### src/rtl/ctrl_fsm_16bits.sv
// ctrl_fsm_16bits: multi-cycle control unit for a 16-bit load/store core.
// Sequences FETCH -> DECODE -> EXEC [-> MEM] and drives the datapath selects,
// register-file addresses and memory strobes.
// Optional feature macro: CTRL_COND_BR_EN enables the flag-conditional branch
// codes; without it only cond 000 branches and other BR codes behave as NOP.
module ctrl_fsm_16bits #(
    parameter logic [15:0] RESET_PC = 16'h0000
) (
    input  logic        clk,
    input  logic        clr,
    input  logic [15:0] mem_rdata,
    input  logic        mem_ready,
    input  logic        c,
    input  logic        n,
    input  logic        z,
    input  logic        v,
    output logic [15:0] pc,
    output logic [7:0]  instr,
    output logic [2:0]  wr_addr,
    output logic [2:0]  rd_addr_a,
    output logic [2:0]  rd_addr_b,
    output logic        alu_srca,
    output logic [1:0]  alu_srcb,
    output logic [1:0]  alu_ctrl,
    output logic        wr_e,
    output logic        e_flag,
    output logic        wb_sel,
    output logic        addr_sel,
    output logic        mem_re,
    output logic        mem_we,
    output logic        halted
);

    localparam int unsigned XLEN   = 16;
    localparam int unsigned OP_W   = 5;

    localparam logic [OP_W-1:0] OP_ADD  = 5'b00000;
    localparam logic [OP_W-1:0] OP_SUB  = 5'b00001;
    localparam logic [OP_W-1:0] OP_AND  = 5'b00010;
    localparam logic [OP_W-1:0] OP_OR   = 5'b00011;
    localparam logic [OP_W-1:0] OP_ADDI = 5'b00100;
    localparam logic [OP_W-1:0] OP_LD   = 5'b00101;
    localparam logic [OP_W-1:0] OP_ST   = 5'b00110;
    localparam logic [OP_W-1:0] OP_BR   = 5'b00111;
    localparam logic [OP_W-1:0] OP_HALT = 5'b11111;

    localparam logic [1:0] SRCB_REG  = 2'b00;
    localparam logic [1:0] SRCB_ONE  = 2'b01;
    localparam logic [1:0] SRCB_IMM  = 2'b10;
    localparam logic [1:0] SRCB_DISP = 2'b11;

    localparam logic [1:0] ALU_AND = 2'b00;
    localparam logic [1:0] ALU_OR  = 2'b01;
    localparam logic [1:0] ALU_ADD = 2'b10;
    localparam logic [1:0] ALU_SUB = 2'b11;

    typedef enum logic [2:0] {
        S_FETCH  = 3'd0,
        S_DECODE = 3'd1,
        S_EXEC   = 3'd2,
        S_MEM    = 3'd3,
        S_HALT   = 3'd4
    } state_t;

    state_t            r_state;
    logic [XLEN-1:0]   r_pc;
    logic [XLEN-1:0]   r_ir;

    logic [OP_W-1:0]   w_op;
    logic [2:0]        w_rd;
    logic [2:0]        w_rs;
    logic [XLEN-1:0]   w_disp;
    logic              w_is_alu;
    logic              w_is_ld;
    logic              w_is_st;
    logic              w_is_br;
    logic              w_is_halt;
    logic              w_br_taken;

    assign w_op      = r_ir[15:11];
    assign w_rd      = r_ir[10:8];
    assign w_rs      = r_ir[7:5];
    // disp8 is a signed displacement relative to the already-incremented pc
    assign w_disp    = {{8{r_ir[7]}}, r_ir[7:0]};
    assign w_is_alu  = (w_op <= OP_ADDI);
    assign w_is_ld   = (w_op == OP_LD);
    assign w_is_st   = (w_op == OP_ST);
    assign w_is_br   = (w_op == OP_BR);
    assign w_is_halt = (w_op == OP_HALT);

`ifdef CTRL_COND_BR_EN
    // Branch condition table over the datapath flags
    always_comb begin
        case (w_rd)
            3'b000:  w_br_taken = 1'b1;
            3'b001:  w_br_taken = z;
            3'b010:  w_br_taken = ~z;
            3'b011:  w_br_taken = c;
            3'b100:  w_br_taken = n;
            3'b101:  w_br_taken = v;
            default: w_br_taken = 1'b0;
        endcase
    end
`else
    // Only the unconditional code branches; the flags are not consulted
    logic w_unused_flags;
    assign w_br_taken     = (w_rd == 3'b000);
    assign w_unused_flags = ^{c, n, z, v};
`endif

    // State, program counter and instruction register
    always_ff @(posedge clk) begin
        if (!clr) begin
            r_state <= S_FETCH;
            r_pc    <= RESET_PC;
            r_ir    <= '0;
        end else begin
            case (r_state)
                S_FETCH: begin
                    if (mem_ready) begin
                        r_ir    <= mem_rdata;
                        r_state <= S_DECODE;
                    end
                end
                S_DECODE: begin
                    r_pc    <= r_pc + XLEN'(1);
                    r_state <= S_EXEC;
                end
                S_EXEC: begin
                    if (w_is_br && w_br_taken) begin
                        r_pc <= r_pc + w_disp;
                    end
                    if (w_is_ld || w_is_st) begin
                        r_state <= S_MEM;
                    end else if (w_is_halt) begin
                        r_state <= S_HALT;
                    end else begin
                        r_state <= S_FETCH;
                    end
                end
                S_MEM: begin
                    if (mem_ready) begin
                        r_state <= S_FETCH;
                    end
                end
                S_HALT:  r_state <= S_HALT;
                default: r_state <= S_FETCH;
            endcase
        end
    end

    // Datapath selects and strobes decoded from state and IR; strobes are
    // masked while clr is low so an abandoned access never writes
    always_comb begin
        wr_addr   = '0;
        rd_addr_a = '0;
        rd_addr_b = '0;
        alu_srca  = 1'b0;
        alu_srcb  = SRCB_REG;
        alu_ctrl  = ALU_AND;
        wr_e      = 1'b0;
        e_flag    = 1'b0;
        wb_sel    = 1'b0;
        addr_sel  = 1'b0;
        mem_re    = 1'b0;
        mem_we    = 1'b0;
        case (r_state)
            S_FETCH: begin
                mem_re = 1'b1;
            end
            S_DECODE: begin
                alu_srcb = SRCB_ONE;
                alu_ctrl = ALU_ADD;
            end
            S_EXEC: begin
                if (w_is_alu) begin
                    rd_addr_a = w_rd;
                    rd_addr_b = w_rs;
                    wr_addr   = w_rd;
                    alu_srca  = 1'b1;
                    alu_srcb  = (w_op == OP_ADDI) ? SRCB_IMM : SRCB_REG;
                    wr_e      = 1'b1;
                    e_flag    = 1'b1;
                    case (w_op)
                        OP_SUB:  alu_ctrl = ALU_SUB;
                        OP_AND:  alu_ctrl = ALU_AND;
                        OP_OR:   alu_ctrl = ALU_OR;
                        default: alu_ctrl = ALU_ADD;
                    endcase
                end else if (w_is_br) begin
                    alu_srcb = SRCB_DISP;
                    alu_ctrl = ALU_ADD;
                end
            end
            S_MEM: begin
                rd_addr_a = w_rs;
                alu_srca  = 1'b1;
                alu_srcb  = SRCB_IMM;
                alu_ctrl  = ALU_ADD;
                addr_sel  = 1'b1;
                if (w_is_ld) begin
                    mem_re  = 1'b1;
                    wr_addr = w_rd;
                    wb_sel  = 1'b1;
                    wr_e    = mem_ready;
                end else begin
                    mem_we    = 1'b1;
                    rd_addr_b = w_rd;
                end
            end
            default: ;
        endcase
        if (!clr) begin
            wr_e   = 1'b0;
            e_flag = 1'b0;
            mem_re = 1'b0;
            mem_we = 1'b0;
        end
    end

    assign pc     = r_pc;
    assign instr  = r_ir[7:0];
    assign halted = (r_state == S_HALT);

endmodule

### config.mk
export PLATFORM = asap7
export DESIGN_NAME = ctrl_fsm_16bits
export DESIGN_NICKNAME = d
export VERILOG_FILES = /design/src/rtl/ctrl_fsm_16bits.sv
export SDC_FILE = /design/constraint.sdc
export NUM_CORES = 1
export LEC_CHECK = 0
export ABC_AREA = 0
export ABC_CLOCK_PERIOD_IN_PS = 605
export BUFFER_PORTS_ARGS = -buffer_cell BUFx2_ASAP7_75t_R
export CAP_MARGIN = 20
export CORE_ASPECT_RATIO = 0.8
export CORE_UTILIZATION = 51
export CORNER = WC
export DETAILED_ROUTE_END_ITERATION = 10
export GPL_TIMING_DRIVEN = 0
export PLACE_DENSITY = 0.86
export SLEW_MARGIN = 30
export SYNTH_ARGS = -nofsm -noshare
export SYNTH_HDL_FRONTEND = slang
export SYNTH_SLANG_ARGS = --single-unit
### constraint.sdc
# times in ps, capacitances in fF
create_clock -name clk -period 605 [get_ports clk]
set_clock_uncertainty 15 [all_clocks]
set_input_delay 0 -clock clk [delete_from_list [all_inputs] [get_ports clk]]
set_output_delay 0 -clock clk [all_outputs]
set_load 1 [all_outputs]
### asap7_excerpts/config.mk
# From asap7/config.mk (excerpt)
# The design's config.mk overrides what is set with ?=.
export DONT_USE_CELLS          = *x1p*_ASAP7* *xp*_ASAP7*
export DONT_USE_CELLS          += SDF* ICG*
export IO_PLACER_H             ?= M4
export IO_PLACER_V             ?= M5
export MIN_ROUTING_LAYER       ?= M2
export MIN_CLK_ROUTING_LAYER   ?= M4
export MAX_ROUTING_LAYER       ?= M7
### asap7_excerpts/tech.lef
# From asap7/lef/asap7_tech_1x_201209.lef (excerpt)
LAYER M2
  TYPE ROUTING ;
  DIRECTION HORIZONTAL ;
  WIDTH 0.018 ;
  PITCH 0.045 0.036 ;
END M2
LAYER M3
  TYPE ROUTING ;
  DIRECTION VERTICAL ;
  PITCH 0.036 ;
  WIDTH 0.018 ;
END M3
LAYER M4
  TYPE ROUTING ;
  DIRECTION HORIZONTAL ;
  PITCH 0.048 ;
  WIDTH 0.024 ;
END M4
LAYER M5
  TYPE ROUTING ;
  DIRECTION VERTICAL ;
  PITCH 0.048 ;
  WIDTH 0.024 ;
END M5
LAYER M6
  TYPE ROUTING ;
  DIRECTION HORIZONTAL ;
  PITCH 0.064 ;
  WIDTH 0.032 ;
END M6
LAYER M7
  TYPE ROUTING ;
  DIRECTION VERTICAL ;
  PITCH 0.064 ;
  WIDTH 0.032 ;
  TYPE ROUTING ;
  DIRECTION VERTICAL ;
END M7
# From asap7/lef/asap7sc7p5t_28_R_1x_220121a.lef (excerpt)
SITE asap7sc7p5t
  CLASS CORE ;
  SIZE 0.054 BY 0.270 ;
END asap7sc7p5t
### asap7_excerpts/setRC.tcl
# From asap7/setRC.tcl (excerpt)
# kohm/um and fF/um, for estimates until the routed wires are extracted.
set_layer_rc -layer M2 -resistance 4.62311E-02 -capacitance 1.84542E-01
set_layer_rc -layer M3 -resistance 3.63251E-02 -capacitance 1.53955E-01
set_layer_rc -layer M4 -resistance 2.03083E-02 -capacitance 1.89434E-01
set_layer_rc -layer M5 -resistance 1.93005E-02 -capacitance 1.71593E-01
set_layer_rc -layer M6 -resistance 1.18619E-02 -capacitance 1.76146E-01
set_layer_rc -layer M7 -resistance 1.25311E-02 -capacitance 1.47030E-01
set_wire_rc -signal -resistance 3.23151E-02 -capacitance 1.73323E-01
set_wire_rc -clock -resistance 5.13971E-02 -capacitance 1.44549E-01
### asap7_excerpts/cells.lib
/* An excerpt, not the whole library; the values are those that the flow read. It holds, for a
   selection of cell families, the type with the most total area after synthesis of the first run.
   It also covers part of the worst setup path after layout of the first run. Some of that path's
   arcs have their delay table, with only the index points near the path's slews and loads. Where
   several tables fit an arc's edges, the slowest sets its delay; tables that set no delay on this
   path are left out. Units and nominal conditions, the same in each file, are given once. Other
   cells, attributes and tables are omitted. */
/* asap7/lib/NLDM/asap7sc7p5t_AO_RVT_SS_nldm_211120.lib.gz */
library (asap7sc7p5t_AO_RVT_SS_nldm_211120) {
  delay_model : table_lookup;
  capacitive_load_unit (1,ff);
  leakage_power_unit : "1pW";
  time_unit : "1ps";
  voltage_unit : "1V";
  nom_temperature : 100;
  nom_voltage : 0.63;
  operating_conditions (PVT_0P63V_100C) {
    process : 1;
    temperature : 100;
    voltage : 0.63;
  }
  lu_table_template (delay_template_7x7_x1) {
    variable_1 : input_net_transition;
    variable_2 : total_output_net_capacitance;
  }
  cell (AO21x1_ASAP7_75t_R) {
    area : 0.08748;
    leakage_power () {
      value : 1595.57;
    }
    pin (Y) {
      direction : output;
      function : "(A1 * A2) + (B)";
    }
    pin (A1) {
      direction : input;
      capacitance : 0.514506;
    }
    pin (A2) {
      direction : input;
      capacitance : 0.528252;
    }
    pin (B) {
      direction : input;
      capacitance : 0.529141;
    }
  }
  cell (AO221x1_ASAP7_75t_R) {
    area : 0.1458;
    pin (Y) {
      direction : output;
      function : "(A1 * A2) + (B1 * B2) + (C)";
      timing () {
        related_pin : "B2";
        timing_sense : positive_unate;
        timing_type : combinational;
        when : "(A1 * !A2 * B1 * !C)";
        cell_fall (delay_template_7x7_x1) {
          index_1 ("40, 80, 160");
          index_2 ("0.72, 1.44");
          values ( \
            "51.1972, 56.6679", \
            "60.9836, 66.6007", \
            "74.1044, 80.0071" \
          );
        }
      }
    }
    pin (A1) {
      direction : input;
      capacitance : 0.437155;
    }
    pin (A2) {
      direction : input;
      capacitance : 0.404668;
    }
    pin (B1) {
      direction : input;
      capacitance : 0.483656;
    }
    pin (B2) {
      direction : input;
      capacitance : 0.451061;
    }
    pin (C) {
      direction : input;
      capacitance : 0.447895;
    }
  }
}
/* asap7/lib/NLDM/asap7sc7p5t_INVBUF_RVT_SS_nldm_220122.lib.gz */
library (asap7sc7p5t_INVBUF_RVT_SS_nldm_211120) {
  cell (BUFx2_ASAP7_75t_R) {
    area : 0.0729;
    leakage_power () {
      value : 1885.9;
    }
    pin (Y) {
      direction : output;
      function : "A";
    }
    pin (A) {
      direction : input;
      capacitance : 0.5065;
    }
  }
}
/* asap7/lib/NLDM/asap7sc7p5t_OA_RVT_SS_nldm_211120.lib.gz */
library (asap7sc7p5t_OA_RVT_SS_nldm_211120) {
  cell (OA211x2_ASAP7_75t_R) {
    area : 0.11664;
    leakage_power () {
      value : 2244.72;
    }
    pin (Y) {
      direction : output;
      function : "(A1 * B * C) + (A2 * B * C)";
    }
    pin (A1) {
      direction : input;
      capacitance : 0.452518;
    }
    pin (A2) {
      direction : input;
      capacitance : 0.481403;
    }
    pin (B) {
      direction : input;
      capacitance : 0.364942;
    }
    pin (C) {
      direction : input;
      capacitance : 0.375156;
    }
  }
}
/* asap7/lib/NLDM/asap7sc7p5t_SEQ_RVT_SS_nldm_220123.lib */
library (asap7sc7p5t_SEQ_RVT_SS_nldm_220123) {
  cell (DFFHQNx1_ASAP7_75t_R) {
    area : 0.2916;
    leakage_power () {
      value : 3148.24;
    }
    pin (QN) {
      direction : output;
      function : "IQN";
    }
    pin (CLK) {
      direction : input;
      capacitance : 0.446638;
    }
    pin (D) {
      direction : input;
      capacitance : 0.524726;
    }
    ff (IQN,IQNN) {
      clocked_on : "CLK";
      next_state : "!D";
    }
  }
}
/* asap7/lib/NLDM/asap7sc7p5t_SIMPLE_RVT_SS_nldm_211120.lib.gz */
library (asap7sc7p5t_SIMPLE_RVT_SS_nldm_211120) {
  lu_table_template (delay_template_7x7_x1) {
    variable_1 : input_net_transition;
    variable_2 : total_output_net_capacitance;
  }
  cell (AND3x1_ASAP7_75t_R) {
    area : 0.08748;
    pin (Y) {
      direction : output;
      function : "(A * B * C)";
      timing () {
        related_pin : "C";
        timing_sense : positive_unate;
        timing_type : combinational;
        cell_fall (delay_template_7x7_x1) {
          index_1 ("20, 40");
          index_2 ("0.72, 1.44, 2.88");
          values ( \
            "27.5578, 31.6213, 39.0076", \
            "34.0864, 38.1808, 45.5834" \
          );
        }
      }
    }
    pin (A) {
      direction : input;
      capacitance : 0.548668;
    }
    pin (B) {
      direction : input;
      capacitance : 0.511133;
    }
    pin (C) {
      direction : input;
      capacitance : 0.510343;
    }
  }
  cell (OR3x1_ASAP7_75t_R) {
    area : 0.08748;
    pin (Y) {
      direction : output;
      function : "(A) + (B) + (C)";
      timing () {
        related_pin : "A";
        timing_sense : positive_unate;
        timing_type : combinational;
        cell_fall (delay_template_7x7_x1) {
          index_1 ("10, 20, 40");
          index_2 ("0.72, 1.44, 2.88");
          values ( \
            "41.0128, 46.5391, 55.5728", \
            "43.2267, 48.7517, 57.772", \
            "48.7704, 54.2611, 63.2867" \
          );
        }
      }
    }
    pin (A) {
      direction : input;
      capacitance : 0.549179;
    }
    pin (B) {
      direction : input;
      capacitance : 0.510903;
    }
    pin (C) {
      direction : input;
      capacitance : 0.511424;
    }
  }
  cell (XNOR2x2_ASAP7_75t_R) {
    area : 0.16038;
    leakage_power () {
      value : 3279.96;
    }
    pin (Y) {
      direction : output;
      function : "(A * B) + (!A * !B)";
      timing () {
        related_pin : "B";
        timing_sense : negative_unate;
        timing_type : combinational;
        when : "!A";
        cell_rise (delay_template_7x7_x1) {
          index_1 ("20, 40, 80");
          index_2 ("1.44, 2.88, 5.76");
          values ( \
            "46.7809, 52.0103, 61.6559", \
            "52.4053, 57.6436, 67.4198", \
            "60.2124, 65.4359, 75.0696" \
          );
        }
      }
    }
    pin (A) {
      direction : input;
      capacitance : 0.902191;
    }
    pin (B) {
      direction : input;
      capacitance : 0.858791;
    }
  }
}
======== Word-level counts from Yosys, hierarchy flattened ========
Index checks and enable logic that the tools add are counted.
word-level totals
  register bits ........................... 35
  bits of input ports ..................... 23
  output and inout bits ................... 45
  logic and storage cells ................. 67
cells by class
  add/subtract/negate cells ............... 2
  order comparisons ....................... 1
  equality and inequality tests ........... 15
  mux-type cells .......................... 37
  reductions and logical operators ........ 9
operators with widths
  operator                                                                          number
  16-bit case mux with 2 select lines                                               1
  3-bit two-way mux                                                                 8
  5-bit by 3-bit == test with 1-bit output, second input constant                   4
  3-bit case mux with 2 select lines                                                3
  16-bit by 1-bit adder with 16-bit output, second input constant                   1
  16-bit adder                                                                      1
  16-bit two-way mux                                                                1
  3-bit case mux with 5 select lines                                                1
  1-bit two-way mux                                                                 12
  2-bit case mux with 3 select lines                                                2
  5-bit by 2-bit == test with 1-bit output, second input constant                   2
  2-bit two-way mux                                                                 5
  3-bit by 2-bit == test with 1-bit output, second input constant                   2
  3-bit logical NOT                                                                 2
  2-bit != test, second input constant                                              3
  1-bit case mux with 2 select lines                                                3
  2-bit AND reduction                                                               3
  5-bit by 1-bit == test with 1-bit output, second input constant                   1
  5-bit == test, second input constant                                              1
  5-bit by 3-bit less-or-equal comparator with 1-bit output, second input constant  1
  2-bit case mux with 2 select lines                                                1
  3-bit by 1-bit == test with 1-bit output, second input constant                   1
  3-bit == test, second input constant                                              1
  2-bit nonzero test                                                                1
  3 further kinds                                                                   3

======== Longest topological paths before layout ========
Gate-level depths: netlist of the first run.
  depth in word-level cells ............... 4
  mapped depth ............................ 13

======== Worst setup path after synthesis of the first run ========
OpenSTA, ideal clock, no wires.
  path type ............................... register -> register
  start ................................... register r_state[2]
  end ..................................... register r_pc[10], in the netlist pc[10]
  data arrival time ....................... 635.4 ps
  slack ................................... -73.5 ps
  cell stages (with the launch flop) ...... 13
  buffers on the path ..................... 1
  clock period less this slack ............ 678.5 ps
  cells stage by stage .................... DFFHQNx1 > NAND2x1 > BUFx3 > OR3x1 > FAx1 > INVx1 > OR3x1 > OA211x2 > OR3x1 > AND3x1 > OR3x1 > XNOR2x2 > AND2x2
on the way
  longest elaborated chain between the ends .. 3
  elaborated cells on any way between the ends .. 6
ends and longest elaborated chain
  element                                                                                               line  source
  start: declaration                                                                                    65    state_t r_state;
  start signal: assignment                                                                              114   r_state <= S_FETCH;
  start signal: assignment                                                                              122   r_state <= S_DECODE;
  start signal: assignment                                                                              127   r_state <= S_EXEC;
  3-bit by 2-bit == test with 1-bit output or 3-bit by 1-bit == test with 1-bit output (tied branches)  118   case (r_state)
  2-bit != test (no source line) or 2-bit nonzero test (tied branches)                                  n/a
  2-bit AND reduction (no source line)                                                                  n/a
  end signal: assignment                                                                                126   r_pc <= r_pc + XLEN'(1);
  end signal: assignment                                                                                131   r_pc <= r_pc + w_disp;
  end: declaration                                                                                      66    logic [XLEN-1:0] r_pc;
Several ways; a longest one is shown, not always the timed one.
A chain may end at the register's enable or synchronous reset.

======== Final worst setup path of the first run ========
  start ................................... register r_state[1]
  end ..................................... register r_pc[10], in the netlist pc[10]
The elaborated chain is that of the path after synthesis.

======== Cells and area after synthesis of the first run, for the excerpt's cell types ========
cells by type
  cell type         number  total area (sq um)
  DFFHQNx1          35      10.206
  BUFx2             50      3.645
  XNOR2x2           17      2.726
  AO21x1            29      2.537
  OA211x2           21      2.449
  OR3x1             28      2.449
  AND3x1            16      1.400
  AO221x1           3       0.437
  other types (30)  199     19.814
  total             398     45.665

======== Worst setup path after layout of the first run, arc by arc ========
With extracted wires. A load is pins plus wire; the timer also models wire resistance, so a delay can differ from the table's value at that load.
start of the path
  path type ............................... register -> register
  clock arrival at the launching flip-flop .. 80.9 ps
arcs
  cell type  arc      edges       wire delay to the input (ps)  slew at the input (ps)  load capacitance (fF)  arc delay (ps)  arrival at the output (ps)
  DFFHQNx1   CLK->QN  rise->fall  0.0                           57.4                    3.88                   113.6           194.5
  BUFx6f     A->Y     fall->fall  0.5                           66.4                    1.63                   40.8            235.9
  OR3x1      A->Y     fall->fall  0.1                           12.5                    2.20                   51.7            287.7
  FAx1       CI->CON  fall->rise  0.4                           34.9                    1.33                   44.5            332.6
  INVx1      A->Y     rise->fall  0.1                           75.8                    2.44                   39.2            371.8
  AO221x1    B2->Y    fall->fall  0.2                           43.1                    1.19                   55.5            427.6
  OA211x2    C->Y     fall->fall  0.1                           24.5                    2.10                   64.7            492.4
  OR3x1      B->Y     fall->fall  0.2                           27.9                    1.39                   52.4            545.0
  AND3x1     C->Y     fall->fall  0.1                           25.7                    0.57                   28.6            573.7
  OR3x1      B->Y     fall->fall  0.0                           12.5                    0.83                   44.8            618.6
  XNOR2x2    B->Y     fall->rise  0.0                           20.3                    0.59                   43.8            662.4
  AND2x2     B->Y     rise->rise  0.0                           14.2                    0.68                   28.0            690.4
at the end point
  data arrival time ....................... 690.5 ps
  data required time ...................... 648.1 ps
  slack ................................... -42.4 ps

==> Flow_metrics.wiki, run 1 <==
{| class="wikitable"
! Metric !! Value
|-
| Leakage power total || approximately 830 nW
|-
| Total die area || about 130 sq um
|-
| TritonCTS clock tree || done
|-
| Residual overflow from global routing || 0
|-
| Pwr Density || around 2600 nW/um^2
|-
| Number of ports placed on the die boundary || 68
|-
| Most common cell after layout, fill and taps aside || BUFx2
|-
| Ordered list of cells on the worst path || BUFx6f, OR3x1, FAx1, INVx1, AO221x1, OA211x2, OR3x1, AND3x1, OR3x1, XNOR2x2, AND2x2
|-
| Total routed wire length on the M2 layer || slightly above 400 um
|-
| Largest net degree at the start of global routing || 12
|-
| Sum of internal, switching and leakage power || approximately 150 uW
|-
| R2r startpoint || r_state[1]
|-
| Setup repair after global routing missed its margin || true
|-
| Routed length on M3 || approximately 580 um
|-
| Max clock buf depth || 2
|-
| Layout fillers || roughly 440
|-
| Count of routing violations after the opening detailed-route iteration || 141
|-
| Post-Syn Nets || 422
|-
| Gate power share || 0.302
|-
| Worst hold endpoint || pc[8]
|-
| Global-route track usage on M3 || 0.218
|-
| Fraction of power consumed by sequential logic || 0.427
|-
| Fraction of M2 tracks used by global routing || 0.236
|-
| Library cell contributing the largest single delay on the critical path || DFFHQNx1
|-
| Area occupied by multi-input gates || about 29 sq um
|-
| CTS sink cnt || 35
|-
| Flops & latches, synth || 35
|-
| Detailed-route DRC error count || 0
|-
| Hold path start || clr
|-
| Final HPWL DP || around 840 um
|-
| Width of the die || ~13 um
|-
| Data required, critical path || 648 ps
|-
| Placer congestion estimate || roughly 0.60
|-
| P&R area growth vs syn || 24.8%
|-
| Total count of max-transition violations in the final report || 0
|-
| TritonCTS Buffers || 5
|-
| Routed WL || between 1 and 1.5 mm
|-
| Worst stage delay on the critical path || 114 ps
|-
| Number of cells traversed by the worst hold path || 4
|-
| Ratio of cells with drive above 1 in the final layout || 0.551
|-
| Endpoint type of the worst setup path || flip-flop
|-
| Design internal power || ~100 uW
|-
| Number of max-cap violations || 0
|-
| Starting density of the core || 0.518
|-
| Area leader, netlist || DFFHQNx1
|-
| Synthesized area divided by synthesized cell count || roughly 0.11 sq um
|-
| R2R cell count || 11
|-
| Count of nets left with antenna violations after detail routing || 0
|-
| Overall routing resource usage || 0.105
|-
| Synthesized instance count || 398
|-
| Final net count || ~550
|-
| Vias in the first global route || around 3,900
|-
| Worst voltage drop across the vdd grid || about 1.7 mV
|-
| Startpoint-to-endpoint class of the critical path || flip-flop to flip-flop
|-
| Destination of the worst register-to-register timing path || pc[10]
|-
| Area share of the largest cell type after synthesis || 0.223
|-
| Timing-limited maximum frequency || roughly 1500 MHz
|-
| Worst slack at placement || -110 ps
|-
| Number of placement rows || 31
|-
| Global-route layer with the greatest usage || M2
|-
| Top area cells in the synthesized netlist || DFFHQNx1 22%, BUFx2 8.0%, XNOR2x2 6.0%, AO21x1 5.6%, OA211x2 5.4%
|-
| Synth warn || 1
|-
| Post-Syn Area || approximately 46 sq um
|-
| Data arrival, critical path || 690 ps
|-
| Endpoints failing setup || 6
|-
| Vias per cell || between 7 and 8
|-
| FF/Latch Area || 10.2 sq um
|-
| P_sw || about 44 uW
|-
| Wire length per cell after detailed routing || around 2 um
|-
| Worst slew pin tran || about 120 ps
|-
| Share of the cycle needed by the critical path after routing || 1.07
|-
| Synth unique cells || 38
|-
| Setup slack of the most critical reg-to-reg path || -42 ps
|-
| Global-route wire length before repair || 1.82 mm
|-
| M4 demand-to-capacity share in global routing || 0.0332
|-
| Switching power as a share of total power || 0.300
|-
| Reg clk slew, reported paths || approximately 57 ps
|-
| Clock latency on the worst-skew pair || about 80 ps
|-
| Proportion of synthesized chip area in sequential cells || 0.223
|-
| Class of the tightest hold or removal check || input pin to flip-flop
|-
| Portion of total power attributed to the clock network || 0.271
|-
| Clock tree root buffer cell || BUFx2
|-
| Most frequent CP cell || OR3x1
|-
| Highest net fanout along the worst path || 4
|-
| Final hold violations || 0
|-
| Overall via count from detail_route || between 4,000 and 5,000
|-
| Amount of wire on M4 after detailed routing || around 160 um
|-
| Headroom to the max-slew limit || 0.620
|-
| 1st-pass router iterations || 4
|-
| Chip Height || between 10 and 15 um
|-
| Minimum clock period after layout || between 600 and 700 ps
|-
| Antenna Diode Count || 0
|-
| Number of buffers inserted by port buffering || 63
|-
| Outcome || finished, violations left
|-
| Share of the core filled with cells in the final layout || 0.647
|-
| Startpoint kind of the worst setup timing path || flip-flop
|-
| Leading cell types in the layout, fill and taps excluded || 170 x BUFx2, 35 x DFFHQNx1, 34 x INVx1
|-
| Failing checks || negative setup slack
|-
| Total number of H-tree levels || 2
|-
| Worst Setup Slack, final || -42.4 ps
|-
| Core Box Area || ~88 sq um
|}
-- cell families after synthesis --
group                      Yosys count  synth area share
and+or+nand+nor                    138             0.279
AOI/OAI and AO/OA                  112             0.291
buffers and inverters               92             0.133
DFF                                 35             0.223
xor gates and xnor gates            18            0.0635
adders and majority gates            3            0.0102
-- cell type report --
cell class	count	area share
Inverter	35	0.0271
Sequential cell	35	0.179
Timing Repair Buffer	120	0.154
Tap cell	62	0.0317
Buffer	55	0.0760
Clock inverter	1	0.00128
Clock buffer	6	0.0141
Multi-Input combinational cell	271	0.516
-- cells in the mapped netlist (all sizes together) --
cell type	n
FA	1
OA211	21
DFFHQN	35
AND5	4
OR3	28
NAND2	21
OAI21	6
AOI21	7
OR5	3
OR4	11
AO22	4
AOI221	1
INV	35
OA21	22
NOR2	12
OA22	1
AO31	5
AO32	3
BUF	57
OAI22	6
XNOR2	18
AND2	18
AO221	3
OA31	1
AND3	16
OR2	14
AOI22	1
AO211	2
AND4	10
MAJ	2
NAND3	1
AO21	29
-- routing by layer --
layer / vias up / part of all wire
M1: 1623 / -
M7: - / 0
M3: 340 / 0.49
M5: 0 / 0.020
M6: 0 / 0
M2: 2189 / 0.35
M4: 46 / 0.14
-- timing repair --
| item | CTS | global route |
|---|---|---|
| cloned | 0 | 0 |
| pin swaps | 10 | 12 |
| endpoints found under the hold margin | 20 | 3 |
| hold buffers | 30 | 3 |
| setup buffers | 12 | 12 |
| resized for setup | 5 | 2 |
| endpoints found under the setup margin | 6 | 7 |
-- registers in the layout, summed over array words and instances (netlist names) --
name	cells
r_ir	16
pc	16
r_state	3
-- critical path, delay by kind of cell (launching register included) --
| family | cells | cell delay, ps |
|---|---|---|
| XOR/XNOR | 1 | 44 |
| buffers and inverters | 2 | 80 |
| adder cells (fa/ha/maj) | 1 | 45 |
| flip-flops | 1 | 114 |
| AO/OA/AOI/OAI | 2 | 120 |
| AND/OR/NAND/NOR | 5 | 206 |
-- power groups by stage --
stage,logic (mW),registers (mW),clock network [mW]
detailed placement,0.0393,0.0643,0
floorplan,0.0311,0.0635,0
finish,0.0440,0.0621,0.0395
global placement,0.0388,0.0642,0
global route,0.0457,0.0624,0.0413
CTS,0.0429,0.0620,0.0395
-- how the worst max path moves through the flow --
stage	endpoint	from	depth (start not counted)
floorplan	pc[10]	r_state[2]	12
global placement	pc[10]	r_state[2]	12
detailed placement	pc[10]	r_state[2]	12
CTS	pc[10]	r_state[0]	13
global route	pc[10]	r_state[1]	11
finish	pc[10]	r_state[1]	11
-- through the flow --
step / cell area, sq um / hold WS [ps] / TNS [ps] / cells
floorplan: 45.7 / 6.08 / -272 / 398
global placement: 52.1 / 67.9 / -425 / 523
detailed placement: 52.1 / 67.9 / -486 / 523
CTS: 56.2 / 0.126 / -212 / 572
global route: 57.0 / 4.84 / -235 / 585
finish: 57.0 / 4.72 / -158 / 585
(Power assumes the default switching activity.)
==> inputs of run 2 (changes only) <==
--- a/config.mk
+++ b/config.mk
@@ -13,7 +13,6 @@
 export CORE_UTILIZATION = 51
 export CORNER = WC
 export DETAILED_ROUTE_END_ITERATION = 10
-export GPL_TIMING_DRIVEN = 0
 export PLACE_DENSITY = 0.86
 export SLEW_MARGIN = 30
 export SYNTH_ARGS = -nofsm -noshare
==> Flow_metrics.wiki, run 2 (synthesis results as in run 1) <==
{| class="wikitable"
! Metric !! Value
|-
| Data arrival, critical path || 664 ps (-26 ps)
|-
| Count of nets left with antenna violations after detail routing || 0 (unchanged)
|-
| Ordered list of cells on the worst path || AND2x4, AO31x2, FAx1, INVx1, OR3x1, OA211x2, OR3x1, AND3x1, OR3x1, XNOR2x2, AND2x2
|-
| Placer congestion estimate || 0.595 (-1.2%)
|-
| Setup repair after global routing missed its margin || true
|-
| Startpoint-to-endpoint class of the critical path || flip-flop to flip-flop
|-
| Routed WL || 1.12 mm (-4.5%)
|-
| Endpoint type of the worst setup path || flip-flop
|-
| Post-Route Setup TNS || -40.5 ps (+118 ps)
|-
| Setup slack of the most critical reg-to-reg path || -15 ps (+28 ps)
|-
| Worst Setup Slack, final || -14.7 ps (+27.6 ps)
|-
| Worst hold-check slack || 16.0 ps (+11.3 ps)
|-
| Global-route wire length before repair || 1.76 mm (-3.6%)
|-
| TritonCTS clock tree || done
|-
| Number of ports placed on the die boundary || 68 (unchanged)
|-
| Timing-limited maximum frequency || 1610 MHz (+4.5%)
|-
| Startpoint kind of the worst setup timing path || flip-flop
|-
| Reg clk slew, reported paths || 60 ps (+3 ps)
|-
| Largest net degree at the start of global routing || 31 (+19)
|-
| Overall via count from detail_route || 4,117 (-1.9%)
|-
| Total count of max-transition violations in the final report || 0 (unchanged)
|-
| Worst slack at placement || 2.18 ps (+113 ps)
|-
| Leading cell types in the layout, fill and taps excluded || 144 x BUFx2, 35 x INVx1, 35 x DFFHQNx1
|-
| Pwr Density || 2700 nW/um^2 (+5.7%)
|-
| Setup crit end || pc[10]
|-
| Vias in the first global route || 3,658 (-5.2%)
|-
| Final net count || 512 (-6.4%)
|-
| Worst Setup SP || r_state[0]
|-
| Clock latency on the worst-skew pair || 85 ps (+3 ps)
|-
| Highest net fanout along the worst path || 4 (unchanged)
|-
| Worst slew pin tran || 151 ps (+29.6 ps)
|-
| Number of max-cap violations || 0 (unchanged)
|-
| Total die area || 132 sq um (unchanged)
|-
| R2r startpoint || r_state[0]
|-
| Class of the tightest hold or removal check || input pin to flip-flop
|-
| Endpoints failing setup || 4 (-2)
|-
| Failing checks || negative setup slack
|-
| Share of the cycle needed by the critical path after routing || 1.02 (-0.0457)
|-
| Most common cell after layout, fill and taps aside || BUFx2
|-
| Max clock buf depth || 2 (unchanged)
|-
| Number of placement rows || 31 (unchanged)
|-
| Ratio of cells with drive above 1 in the final layout || 0.519 (-0.0312)
|-
| Clock tree root buffer cell || BUFx2
|-
| M4 demand-to-capacity share in global routing || 0.0421 (+0.00889)
|-
| Overall routing resource usage || 0.101 (-0.00303)
|-
| Destination of the worst register-to-register timing path || pc[10]
|-
| Antenna Diode Count || 0 (unchanged)
|-
| Data required, critical path || 650 ps (+2 ps)
|-
| 1st-pass router iterations || 4 (unchanged)
|-
| Number of buffers inserted by port buffering || 63 (unchanged)
|-
| Worst voltage drop across the vdd grid || 2.45 mV (+42%)
|-
| Worst stage delay on the critical path || 107 ps (-7 ps)
|-
| Width of the die || 12.6 um (unchanged)
|-
| Vias per cell || 7.47 (+4.1%)
|-
| Residual overflow from global routing || 0 (unchanged)
|-
| Global-route layer with the greatest usage || M2
|-
| Count of routing violations after the opening detailed-route iteration || 80 (-43%)
|-
| Number of cells traversed by the worst hold path || 3 (-1)
|-
| Total number of H-tree levels || 2 (unchanged)
|-
| Most frequent CP cell || OR3x1
|-
| Post-route design area || 54.2 sq um (-4.9%)
|-
| Outcome || finished, violations left
|-
| Core Box Area || 88.1 sq um (unchanged)
|-
| R2R cell count || 11 (unchanged)
|-
| Chip Height || 10.5 um (unchanged)
|-
| Headroom to the max-slew limit || 0.527 (-0.0926)
|-
| Wire length per cell after detailed routing || 2.03 um (+1.4%)
|-
| TritonCTS Buffers || 5 (unchanged)
|-
| Library cell contributing the largest single delay on the critical path || DFFHQNx1
|-
| CTS sink cnt || 35 (unchanged)
|-
| Total placed instance area || 49.2 sq um (-5.5%)
|-
| Starting density of the core || 0.518 (unchanged)
|-
| Share of the core filled with cells in the final layout || 0.615 (-0.0319)
|-
| Detailed-route DRC error count || 0 (unchanged)
|-
| Minimum clock period after layout || 620 ps (-27.6 ps)
|-
| Global-route track usage on M3 || 0.202 (-0.0157)
|-
| P&R area growth vs syn || 18.7%
|-
| Fraction of M2 tracks used by global routing || 0.227 (-0.00878)
|-
| Final hold violations || 0 (unchanged)
|-
| Final HPWL DP || 807 um (-4.2%)
|-
| Leakage power total || 763 nW (-8.3%)
|}
[run 2: worst min-delay path by stage]
stage                             start        to  slack (ps)
after detailed placement   mem_rdata[2]   r_ir[2]          41
after global routing      mem_rdata[13]  r_ir[13]          13
after global placement     mem_rdata[8]   r_ir[8]          41
after floorplan                     clr    pc[11]           6
after CTS                           clr     pc[0]          13
final                               clr     pc[0]          16
[run 2: layout make-up]
cell class / instances / area [sq um]
Inverter: 35 / 1.53
Timing Repair Buffer: 140 / 10.2
Tap cell: 62 / 1.81
Multi-Input combinational cell: 271 / 29.4
Fill cell: 430 / 33.9
Clock buffer: 7 / 0.919
Clock inverter: 1 / 0.102
Sequential cell: 35 / 10.2
[run 2: what timing repair did]
| action | in CTS | in global routing |
|---|---|---|
| setup buffers | 0 | 2 |
| gates cloned | 0 | 0 |
| hold endpoints to repair | 25 | 0 |
| hold buffers | 52 | 0 |
| resized for setup | 1 | 2 |
| pin swaps | 3 | 3 |
| endpoints found under the setup margin | 7 | 8 |
[run 2: per-layer routing]
layer / routed length (um) / vias up
M1: - / 1554
M3: 533 / 356
M6: 0 / 0
M2: 385 / 2170
M5: 24 / 0
M4: 176 / 37
M7: 0 / -
[run 2: worst max-delay path, delay by kind of cell, from the launching register on]
| kind | cells | cell delay (ps) |
|---|---|---|
| buf+inv | 1 | 39 |
| simple gates | 6 | 248 |
| compound gates | 2 | 99 |
| fa+ha+maj | 1 | 44 |
| xor+xnor | 1 | 44 |
| flops | 1 | 107 |
[run 2: where the power goes]
part / switching, mW / total (mW) / internal (mW)
clock: 0.0204 / 0.0432 / 0.0228
sequential: 0.00475 / 0.0626 / 0.0578
combinational: 0.0187 / 0.0404 / 0.0210
[run 2: stage by stage]
stage               instances  total power [mW]
CTS                       549             0.146
floorplan                 398            0.0946
global placement          489            0.0984
global route              551             0.150
detailed placement        489            0.0989
finish                    551             0.146
==> inputs of run 3 (changes only) <==
--- a/config.mk
+++ b/config.mk
@@ -7,13 +7,13 @@
 export LEC_CHECK = 0
 export ABC_AREA = 0
 export ABC_CLOCK_PERIOD_IN_PS = 605
-export BUFFER_PORTS_ARGS = -buffer_cell BUFx2_ASAP7_75t_R
 export CAP_MARGIN = 20
 export CORE_ASPECT_RATIO = 0.8
-export CORE_UTILIZATION = 51
+export CORE_UTILIZATION = 58
 export CORNER = WC
 export DETAILED_ROUTE_END_ITERATION = 10
-export PLACE_DENSITY = 0.86
+export DONT_BUFFER_PORTS = 1
+export PLACE_DENSITY = 0.87
 export SLEW_MARGIN = 30
 export SYNTH_ARGS = -nofsm -noshare
 export SYNTH_HDL_FRONTEND = slang
==> Flow_metrics.wiki, run 3 (synthesis results as in run 1) <==
{| class="wikitable"
! Metric !! Value
|-
| CTS sink cnt || 35 (unchanged)
|-
| Worst slew pin tran || 143 ps (-8.41 ps)
|-
| Chip Height || 9.94 um (-5.0%)
|-
| Timing-limited maximum frequency || 1560 MHz (-3.2%)
|-
| Worst voltage drop across the vdd grid || 1.35 mV (-45%)
|-
| Clock latency on the worst-skew pair || 86 ps (about the same)
|-
| Most frequent CP cell || OAI21x1
|-
| Max clock buf depth || 2 (unchanged)
|-
| Endpoints failing setup || 5 (+1)
|-
| Data arrival, critical path || 687 ps (+22 ps)
|-
| Total placed instance area || 44.6 sq um (-9.2%)
|-
| Worst hold-check slack || -107 ps (-123 ps)
|-
| Setup repair after global routing missed its margin || true
|-
| Most common cell after layout, fill and taps aside || BUFx2
|-
| Data required, critical path || 651 ps (about the same)
|-
| Class of the tightest hold or removal check || input pin to flip-flop
|-
| Failing checks || negative hold slack, negative setup slack
|-
| Endpoint type of the worst setup path || flip-flop
|-
| Number of placement rows || 29 (-6.5%)
|-
| Residual overflow from global routing || 0 (unchanged)
|-
| Total die area || 118 sq um (-10%)
|-
| Largest net degree at the start of global routing || 38 (+23%)
|-
| Outcome || finished, violations left
|-
| Worst path buffer plus inverter count || 1 (unchanged)
|-
| TritonCTS clock tree || done
|-
| Headroom to the max-slew limit || 0.553 (+0.0263)
|-
| Count of nets left with antenna violations after detail routing || 0 (unchanged)
|-
| Total number of H-tree levels || 2 (unchanged)
|-
| 1st-pass router iterations || 4 (unchanged)
|-
| Number of max-cap violations || 0 (unchanged)
|-
| Placer congestion estimate || 0.598 (+0.54%)
|-
| TritonCTS Buffers || 5 (unchanged)
|-
| Post-Route Setup TNS || -128 ps (-87.9 ps)
|-
| Final HPWL DP || 748 um (-7.3%)
|-
| Family of cells with the greatest summed delay on the critical path || compound AO/OA/AOI/OAI gates
|-
| Final net count || 479 (-6.4%)
|-
| Total count of max-transition violations in the final report || 0 (unchanged)
|-
| Number of ports placed on the die boundary || 68 (unchanged)
|-
| Final hold violations || 14 (+14)
|-
| Library cell contributing the largest single delay on the critical path || DFFHQNx1
|-
| Vias in the first global route || 3,725 (+1.8%)
|-
| Amount of wire on M4 after detailed routing || 194 um (+10%)
|-
| Pwr Density || 2810 nW/um^2 (+4.0%)
|-
| Core Box Area || 77.4 sq um (-12%)
|-
| Overall routing resource usage || 0.120 (+0.0189)
|-
| Detailed-route DRC error count || 0 (unchanged)
|-
| Number of buffers inserted by port buffering || 0 (-100%)
|-
| Global-route wire length before repair || 1.81 mm (+2.8%)
|-
| Ordered list of cells on the worst path || NAND2x1, OR3x1, FAx1, INVx1, AO221x1, OA211x2, OAI21x1, AO31x2, XNOR2x2, OAI21x1, AND3x1
|-
| Minimum clock period after layout || 640 ps (+20.7 ps)
|-
| Post-route design area || 51.7 sq um (-4.6%)
|-
| Leakage power total || 717 nW (-6.1%)
|-
| Vias per cell || 8.00 (+7.0%)
|-
| Worst slack at placement || -2.31 ps (-4.48 ps)
|-
| Wire length per cell after detailed routing || 2.29 um (+13%)
|-
| Highest net fanout along the worst path || 4 (unchanged)
|-
| Reg clk slew, reported paths || 59 ps (about the same)
|-
| Startpoint-to-endpoint class of the critical path || flip-flop to flip-flop
|-
| Count of routing violations after the opening detailed-route iteration || 111 (+39%)
|-
| Clock tree root buffer cell || BUFx2
|-
| Routed WL || 1.18 mm (+5.1%)
|-
| Starting density of the core || 0.590 (+0.0721)
|-
| Startpoint kind of the worst setup timing path || flip-flop
|-
| Routed length on M3 || 581 um (+9.0%)
|-
| Total routed wire length on the M2 layer || 337 um (-12%)
|-
| Worst Setup Slack, final || -35.4 ps (-20.7 ps)
|-
| Width of the die || 11.9 um (-5.2%)
|-
| Worst stage delay on the critical path || 108 ps (+2 ps)
|-
| Share of the cycle needed by the critical path after routing || 1.06 (+0.0341)
|-
| Sum of internal, switching and leakage power || 145 uW (-0.74%)
|-
| Overall via count from detail_route || 4,111 (-0.15%)
|-
| Ratio of cells with drive above 1 in the final layout || 0.487 (-0.0326)
|-
| Leading cell types in the layout, fill and taps excluded || 109 x BUFx2, 35 x INVx1, 35 x DFFHQNx1
|-
| P&R area growth vs syn || 13.2%
|-
| Antenna Diode Count || 0 (unchanged)
|}
-- run 3: final timing paths --
path	endpoint	from	cells after the start	slack (ps)
setup / recovery	pc[14]	r_state[2]	11	-35
hold / removal	pc[9]	clr	1	-107
setup reg to reg	pc[14]	r_state[2]	11	-35
hold reg to reg	pc[14]	pc[14]	2	112
-- run 3: where the power goes --
group | switching [mW] | internal [mW] | leakage, nW
Sequential | 0.00508 | 0.0578 | 94.0
Combinational | 0.0182 | 0.0213 | 606
Clock | 0.0214 | 0.0208 | 16.7
Total | 0.0446 | 0.0998 | 717
-- run 3: what timing repair did --
| action | CTS | global route |
|---|---|---|
| setup endpoints to repair | 4 | 16 |
| gates resized for setup | 0 | 4 |
| hold buffers | 78 | 1 |
| setup buffers | 1 | 3 |
| pin swaps | 2 | 8 |
| hold endpoints to repair | 35 | 15 |
-- run 3: layer usage --
layer  vias up  track usage  part of all wire
M7           -            0                 0
M6           0            0           0.00085
M5           4       0.0366             0.054
M4          84       0.0524              0.16
M3         471        0.251              0.49
M2        2064        0.244              0.29
M1        1488            -                 -
-- run 3: final cells by class --
class                   count  area [sq um]
multi-input cells         271          29.4
repair buffers            107          7.90
fillers                   327          25.7
inverters                  35          1.53
flip-flops and latches     35          10.2
clock inverters             2         0.146
clock buffers               6         0.802
well taps                  58          1.69
-- run 3: per-stage QoR --
| stage | utilization | instances | hold slack (ps) |
|---|---|---|---|
| finish | 0.668 | 514 | -107 |
| global route | 0.668 | 514 | -109 |
| CTS | 0.664 | 510 | -106 |
| detailed placement | 0.577 | 423 | -9.38 |
| global placement | 0.574 | 421 | -8.89 |
| floorplan | - | 398 | 6.08 |
